==> config.mk <==
export PLATFORM = ihp-sg13g2
export DESIGN_NAME = mem_req_queue_flat
export DESIGN_NICKNAME = d
export VERILOG_FILES = /design/src/rtl/mem_req_queue_if.sv /design/src/rtl/mem_req_queue.sv /design/src/flat_wrapper.sv
export SDC_FILE = /design/constraint.sdc
export NUM_CORES = 2
export LEC_CHECK = 0
export BUFFER_PORTS_ARGS = -buffer_cell sg13g2_buf_2
export CAP_MARGIN = 25
export CORE_MARGIN = 24
export CORE_UTILIZATION = 62
export CTS_CLUSTER_SIZE = 6
export DETAILED_ROUTE_END_ITERATION = 7
export GPL_TIMING_DRIVEN = 0
export HOLD_SLACK_MARGIN = 0.06
export MAX_ROUTING_LAYER = Metal4
export PLACE_DENSITY = 0.88
export SLEW_MARGIN = 5
export SYNTH_ARGS = -nofsm -noshare
export SYNTH_HDL_FRONTEND = slang
export SYNTH_SLANG_ARGS = --single-unit
==> constraint.sdc <==
create_clock -name clk -period 4.15 [get_ports clk]
set_clock_uncertainty 0.15 [all_clocks]
set_input_delay 0.6225 -clock clk [delete_from_list [all_inputs] [get_ports clk]]
set_output_delay 0.6225 -clock clk [all_outputs]
set_load 0.005 [all_outputs]
==> src/rtl/mem_req_queue_if.sv <==
// rtl/mem_req_queue_if.sv - handshake and slot-view bundle for the memory request queue
//
// Purpose: groups the push/pop handshake and the per-slot observation bus.
// Signals:
//   push_valid/push_ready/push_core/push_op/push_addr : request insertion handshake
//   pop_valid/pop_idx                                 : scheduler removal of one slot
//   ent_valid/ent_addr/ent_op/ent_core                : flattened per-slot contents
//   head_age/count/full/empty/starve/pop_err          : queue status
// Modports: master drives push/pop (scheduler side), slave is the queue.
interface mem_req_queue_if #(
    parameter int DEPTH  = 16,
    parameter int ADDR_W = 34,
    parameter int CORE_W = 4,
    parameter int OP_W   = 2,
    parameter int AGE_W  = 8
);
    localparam int IDX_W = $clog2(DEPTH);
    localparam int CNT_W = $clog2(DEPTH + 1);

    logic                       push_valid;
    logic                       push_ready;
    logic [CORE_W-1:0]          push_core;
    logic [OP_W-1:0]            push_op;
    logic [ADDR_W-1:0]          push_addr;
    logic                       pop_valid;
    logic [IDX_W-1:0]           pop_idx;
    logic [DEPTH-1:0]           ent_valid;
    logic [DEPTH*ADDR_W-1:0]    ent_addr;
    logic [DEPTH*OP_W-1:0]      ent_op;
    logic [DEPTH*CORE_W-1:0]    ent_core;
    logic [AGE_W-1:0]           head_age;
    logic [CNT_W-1:0]           count;
    logic                       full;
    logic                       empty;
    logic                       starve;
    logic                       pop_err;

    modport master (
        output push_valid, push_core, push_op, push_addr, pop_valid, pop_idx,
        input  push_ready, ent_valid, ent_addr, ent_op, ent_core,
        input  head_age, count, full, empty, starve, pop_err
    );

    modport slave (
        input  push_valid, push_core, push_op, push_addr, pop_valid, pop_idx,
        output push_ready, ent_valid, ent_addr, ent_op, ent_core,
        output head_age, count, full, empty, starve, pop_err
    );
endinterface

==> src/rtl/mem_req_queue.sv <==
// rtl/mem_req_queue.sv - age-ordered compacting memory request queue
//
// Purpose: holds up to DEPTH requests ordered oldest-first in slots 0..count-1.
// Any slot may be removed; younger slots slide down to keep the queue compacted.
// Each valid slot carries a saturating age counter; starve flags an old head.
// Ports:
//   clk   : clock, all state updates on rising edge
//   rst_n : asynchronous active-low reset
//   q     : mem_req_queue_if.slave (push/pop handshake, slot view, status)
module mem_req_queue #(
    parameter int DEPTH      = 16,
    parameter int ADDR_W     = 34,
    parameter int CORE_W     = 4,
    parameter int OP_W       = 2,
    parameter int AGE_W      = 8,
    parameter int STARVE_LIM = 200
) (
    input  logic               clk,
    input  logic               rst_n,
    mem_req_queue_if.slave     q
);
    localparam int CNT_W = $clog2(DEPTH + 1);

    logic [ADDR_W-1:0] r_addr [DEPTH];
    logic [OP_W-1:0]   r_op   [DEPTH];
    logic [CORE_W-1:0] r_core [DEPTH];
    logic [AGE_W-1:0]  r_age  [DEPTH];
    logic [CNT_W-1:0]  r_count;
    logic              r_pop_err;

    logic [ADDR_W-1:0] w_addr_nxt [DEPTH];
    logic [OP_W-1:0]   w_op_nxt   [DEPTH];
    logic [CORE_W-1:0] w_core_nxt [DEPTH];
    logic [AGE_W-1:0]  w_age_nxt  [DEPTH];
    logic [CNT_W-1:0]  w_pop_idx;
    logic [CNT_W-1:0]  w_cnt_after_pop;
    logic [CNT_W-1:0]  w_count_nxt;
    logic              w_push_ok;
    logic              w_pop_ok;

    function automatic logic [AGE_W-1:0] age_inc(input logic [AGE_W-1:0] a);
        return (a == '1) ? a : a + 1'b1;
    endfunction

    // push_ready looks only at the registered count: a pop in the same cycle
    // never opens room for a push into a full queue.
    assign w_pop_idx       = CNT_W'(q.pop_idx);
    assign w_push_ok       = q.push_valid && (r_count < CNT_W'(DEPTH));
    assign w_pop_ok        = q.pop_valid && (w_pop_idx < r_count);
    assign w_cnt_after_pop = r_count - CNT_W'(w_pop_ok);
    assign w_count_nxt     = w_cnt_after_pop + CNT_W'(w_push_ok);

    // Removal is resolved first, then the new entry lands just above the
    // surviving entries. Slots at or above the popped index take the contents
    // of the slot above; the modulo never wraps in practice because a pop
    // leaves at most DEPTH-1 survivors.
    always_comb begin
        for (int i = 0; i < DEPTH; i++) begin
            w_addr_nxt[i] = '0;
            w_op_nxt[i]   = '0;
            w_core_nxt[i] = '0;
            w_age_nxt[i]  = '0;
            if (CNT_W'(i) < w_cnt_after_pop) begin
                if (w_pop_ok && (CNT_W'(i) >= w_pop_idx)) begin
                    w_addr_nxt[i] = r_addr[(i + 1) % DEPTH];
                    w_op_nxt[i]   = r_op[(i + 1) % DEPTH];
                    w_core_nxt[i] = r_core[(i + 1) % DEPTH];
                    w_age_nxt[i]  = age_inc(r_age[(i + 1) % DEPTH]);
                end else begin
                    w_addr_nxt[i] = r_addr[i];
                    w_op_nxt[i]   = r_op[i];
                    w_core_nxt[i] = r_core[i];
                    w_age_nxt[i]  = age_inc(r_age[i]);
                end
            end else if (w_push_ok && (CNT_W'(i) == w_cnt_after_pop)) begin
                w_addr_nxt[i] = q.push_addr;
                w_op_nxt[i]   = q.push_op;
                w_core_nxt[i] = q.push_core;
            end
        end
    end

    always_ff @(posedge clk or negedge rst_n) begin
        if (!rst_n) begin
            for (int i = 0; i < DEPTH; i++) begin
                r_addr[i] <= '0;
                r_op[i]   <= '0;
                r_core[i] <= '0;
                r_age[i]  <= '0;
            end
            r_count   <= '0;
            r_pop_err <= 1'b0;
        end else begin
            for (int i = 0; i < DEPTH; i++) begin
                r_addr[i] <= w_addr_nxt[i];
                r_op[i]   <= w_op_nxt[i];
                r_core[i] <= w_core_nxt[i];
                r_age[i]  <= w_age_nxt[i];
            end
            r_count   <= w_count_nxt;
            r_pop_err <= q.pop_valid && !w_pop_ok;
        end
    end

    // Invalid slots are held at zero, so the slot view needs no masking.
    for (genvar gi = 0; gi < DEPTH; gi++) begin : g_slot
        assign q.ent_valid[gi]                   = (CNT_W'(gi) < r_count);
        assign q.ent_addr[gi*ADDR_W +: ADDR_W]   = r_addr[gi];
        assign q.ent_op[gi*OP_W +: OP_W]         = r_op[gi];
        assign q.ent_core[gi*CORE_W +: CORE_W]   = r_core[gi];
    end

    assign q.push_ready = (r_count < CNT_W'(DEPTH));
    assign q.count      = r_count;
    assign q.full       = (r_count == CNT_W'(DEPTH));
    assign q.empty      = (r_count == '0);
    assign q.head_age   = r_age[0];
    assign q.starve     = (r_count != '0) && (r_age[0] >= AGE_W'(STARVE_LIM));
    assign q.pop_err    = r_pop_err;
endmodule
==> src/flat_wrapper.sv <==
// flat-port wrapper written by rule: the top's interface ports become plain ports
module mem_req_queue_flat 
#(
    parameter int DEPTH      = 16,
    parameter int ADDR_W     = 34,
    parameter int CORE_W     = 4,
    parameter int OP_W       = 2,
    parameter int AGE_W      = 8,
    parameter int STARVE_LIM = 200
)
  (clk, rst_n, q_push_valid, q_push_core, q_push_op, q_push_addr, q_pop_valid, q_pop_idx, q_push_ready, q_ent_valid, q_ent_addr, q_ent_op, q_ent_core, q_head_age, q_count, q_full, q_empty, q_starve, q_pop_err);
  mem_req_queue_if #(.DEPTH(DEPTH), .ADDR_W(ADDR_W), .CORE_W(CORE_W), .OP_W(OP_W), .AGE_W(AGE_W)) q_i ();
  input  logic clk;
  input  logic rst_n;
  input wire logic [$bits(q_i.push_valid)-1:0] q_push_valid;
  input wire logic [$bits(q_i.push_core)-1:0] q_push_core;
  input wire logic [$bits(q_i.push_op)-1:0] q_push_op;
  input wire logic [$bits(q_i.push_addr)-1:0] q_push_addr;
  input wire logic [$bits(q_i.pop_valid)-1:0] q_pop_valid;
  input wire logic [$bits(q_i.pop_idx)-1:0] q_pop_idx;
  output wire logic [$bits(q_i.push_ready)-1:0] q_push_ready;
  output wire logic [$bits(q_i.ent_valid)-1:0] q_ent_valid;
  output wire logic [$bits(q_i.ent_addr)-1:0] q_ent_addr;
  output wire logic [$bits(q_i.ent_op)-1:0] q_ent_op;
  output wire logic [$bits(q_i.ent_core)-1:0] q_ent_core;
  output wire logic [$bits(q_i.head_age)-1:0] q_head_age;
  output wire logic [$bits(q_i.count)-1:0] q_count;
  output wire logic [$bits(q_i.full)-1:0] q_full;
  output wire logic [$bits(q_i.empty)-1:0] q_empty;
  output wire logic [$bits(q_i.starve)-1:0] q_starve;
  output wire logic [$bits(q_i.pop_err)-1:0] q_pop_err;
  assign q_i.push_valid = q_push_valid;
  assign q_i.push_core = q_push_core;
  assign q_i.push_op = q_push_op;
  assign q_i.push_addr = q_push_addr;
  assign q_i.pop_valid = q_pop_valid;
  assign q_i.pop_idx = q_pop_idx;
  assign q_push_ready = q_i.push_ready;
  assign q_ent_valid = q_i.ent_valid;
  assign q_ent_addr = q_i.ent_addr;
  assign q_ent_op = q_i.ent_op;
  assign q_ent_core = q_i.ent_core;
  assign q_head_age = q_i.head_age;
  assign q_count = q_i.count;
  assign q_full = q_i.full;
  assign q_empty = q_i.empty;
  assign q_starve = q_i.starve;
  assign q_pop_err = q_i.pop_err;
  mem_req_queue #(.DEPTH(DEPTH), .ADDR_W(ADDR_W), .CORE_W(CORE_W), .OP_W(OP_W), .AGE_W(AGE_W), .STARVE_LIM(STARVE_LIM)) u_core (.clk(clk), .rst_n(rst_n), .q(q_i));
endmodule
==> results by group <==
Status
  – Status: finished, violations left
  – Failing checks: max-fanout violations

Routing
  – DRC Markers: 0
  – Top Layer Used: Metal4
  – Metal2 Wirelength: 115.4 mm
  – Final wirelength: 310.3 mm
  – Detailed-router iteration count before antenna repair: 6
  – Metal3 WL: 137.4 mm
  – Initial DRC count: 9,052
  – Wire length per cell: 48.92 um
  – Via/cell ratio: 8.038
  – Final ANT Viol Nets: 0
  – WL Metal4: 57.58 mm
  – DR vias: 50,990

Critical path
  – Top delay family on crit path: buffers and inverters
  – Critical-path cell list: buf_8 -> buf_8 -> buf_1 -> nor3_1 -> buf_4 -> buf_1 -> nand2_1 -> o21ai_1 -> buf_2 -> buf_8 -> buf_1 -> nor2_1 -> buf_2 -> buf_1 -> nor2_1 -> buf_4 -> buf_8 -> buf_1 -> a22oi_1
  – Required time worst endpoint: 4.26 ns
  – Crit path launch type: register
  – CP arrival: 3.78 ns
  – Crit-path slowest cell: buf_1
  – Largest stage delay, worst path: 0.46 ns
  – CP most frequent cell: buf_1
  – Bufs and invs on worst path: 13
  – Crit Path Max Fanout: 8
  – Kind of critical path: reg2reg
  – Critical path endpoint category: register

Yosys
  – Synth top area cells: dfrbpq_1, o21ai_1, nand2_1
  – Synth cell types: 40
  – Synth top area share: 0.4899
  – Fraction of the yosys area taken by sequential cells: 0.4899
  – Mapped Area: 0.07742 mm^2
  – Xor and xnor area share after synthesis: 0.004313
  – Mapped Cells: 4,960
  – Simple-Gate Fraction of Synth Area: 0.1649
  – Synth warn: 1
  – Compound-Gate Fraction of Synth Area: 0.1908
  – Main combinational cell family by area after synthesis: compound AO/OA/AOI/OAI gates
  – Mux contribution to synthesized area: 0.01453
  – FF+latch count, synth: 774
  – Syn Area/Cell: 15.61 um^2
  – Syn Nets: 5,008
  – Yosys top cell by area: dfrbpq_1

STA
  – Max-fanout violation count: 1
  – Worst-Margin Slew: 0.6688 ns
  – RSZ-0062 raised after global routing: no
  – FMAX: 272.6 MHz
  – Fin crit period: 3.669 ns
  – Worst hold slack: 0.1556 ns
  – Fin worst setup slack: 0.4810 ns
  – Endpoints failing setup: 0
  – Fin crit share: 0.8841
  – Hold Vio Cnt, Final: 0
  – Setup_tns: 0 ns
  – Pins Over Slew Limit: 0
  – Slew HR: 0.7333

Floorplanning
  – Die height: 401.4 um
  – DIE AREA: 0.1611 mm^2
  – IO Count: 722
  – Die Wd: 401.4 um
  – Rows: 92
  – Tap cells: 0
  – Initial Utilization: 0.6301
  – CORE AREA: 0.1229 mm^2

Global route
  – First-pass GRT wire length: 422.8 mm
  – Largest net degree at the start of global routing: 17
  – Vias in the first global route: 44,770
  – Initial antenna violation count: 0
  – Grt total ovfl: 0
  – Total GRT Usage: 0.3298

Clocking
  – Bufs on Longest Clock Path: 4
  – CTS root buf: buf_16
  – TritonCTS clock tree: done
  – Post-CTS Hold Buffers: 0
  – CTS Sinks: 774
  – CTS Buf Count: 178
  – Post-CTS setup buffer count: 0
  – Htree depth: 5
  – Clk Latency, worst-skew pair: 0.41 ns
  – Clock transition at the registers of the reported paths: 0.02 ns
  – Post-CTS sizing: 0

Pwr
  – Leak: 2619 nW
  – Worst VDD drop: 0.01458 V
  – Power per Cell Area: 437.3 mW/mm^2
  – Comb pwr share: 0.394
  – Clock power frac: 0.218
  – Flop pwr share: 0.388
  – Switching power total: 14.54 mW
  – Sw frac: 0.3481
  – Internal power: 27.23 mW

Layout
  – Post-route cell area: 0.09551 mm^2
  – Layout area overhead: 23.38%
  – Most common cell after layout, fill and taps aside: buf_2
  – Ant diodes: 0
  – Layout cell share with drive strength beyond 1: 0.2007
  – Nets: 6,393
  – Most frequent cells in the layout: buf_2, dfrbpq_1, buf_1
  – Fin cells: 6,344

Placement
  – Post-place instance area: 0.08739 mm^2
  – # placed instances: 6,165
  – Final RePlAce weighted congestion: 0.7912
  – Post-Place Worst Slack: 0.7190 ns
  – Final HPWL DP: 236.7 mm
  – # port buffers: 679

Flow run
  – Max cap viols: 0

Min path
  – Hold crit path type: reg2reg
final cells by class:
cell class | instances | area (um^2)
Fill cell | 4515 | 27340
Buffer | 624 | 7784
Multi-Input combinational cell | 3067 | 29010
Timing Repair Buffer | 1205 | 9977
Inverter | 495 | 2703
Sequential cell | 774 | 37920
Clock buffer | 179 | 8119
worst reg2reg max path: cells and delay by family (launching register included):
kind	cells	stage delay, ns
DFF	1	0.19
and+or+nand+nor	4	0.53
buffers and inverters	13	2.40
AOI/OAI and AO/OA	2	0.26
synthesized netlist by cell type, drive strengths merged:
library cell  count
dfrbpq          774
nand2           630
buf             624
o21ai           554
inv             495
a22oi           403
a21oi           303
nor2            282
nand3           161
a21o            142
and2            101
nand4            83
nor3             82
mux2             62
a221oi           55
or2              50
nand2b           46
and3             30
xnor2            23
and4             20
nor2b            20
nor4             14
or4               3
nand3b            2
or3               1
metal layers:
metal	vias up	global-route usage
Metal1	20120	-
Metal5	-	-
Metal3	6989	0.3815
Metal4	0	0.05634
Metal2	23880	0.5387
cell families after synthesis:
| family | Yosys count |
|---|---|
| compound gates | 1457 |
| xor+xnor | 23 |
| buf+inv | 1119 |
| flops | 774 |
| mux | 62 |
| simple gates | 1525 |
metrics by stage:
step	total power [mW]	utilization
5_1_grt	42.51	0.7774
3_3_place_gp	30.26	0.6803
4_1_cts	40.55	0.7774
6_report	41.77	0.7774
3_5_place_dp	31.21	0.7113
2_1_floorplan	23.87	-
power by group through the flow:
stage	Clock (mW)	Combinational, mW	Sequential (mW)
floorplan	0	8.19	15.7
finish	9.11	16.4	16.2
detailed placement	0	15.1	16.1
CTS	8.92	15.6	16.1
global route	9.23	17.0	16.3
global placement	0	13.9	16.3
flip-flops by register name, indices dropped and copies added, names as in the netlist:
signal and count:
u_core.q.ent_addr 544, u_core.q.ent_op 32, u_core.q.pop_err 1, u_core.q.count 5, u_core.r_age 120, u_core.q.head_age 8
u_core.q.ent_core 64
final timing paths:
check                               startpoint  slack (ns)  cells after the start               endpoint
setup / recovery             u_core.q.count[2]        0.48                     19  u_core.q.ent_addr[70]
setup reg to reg             u_core.q.count[2]        0.48                     19  u_core.q.ent_addr[70]
max in group asynchronous                rst_n        1.93                      7  u_core.q.ent_addr[77]
min in group asynchronous                rst_n        0.98                      4       u_core.r_age[96]
hold / removal             u_core.q.ent_op[16]        0.16                      2    u_core.q.ent_op[16]
hold reg to reg            u_core.q.ent_op[16]        0.16                      2    u_core.q.ent_op[16]
Note: power is estimated with default switching activity, not from simulation.
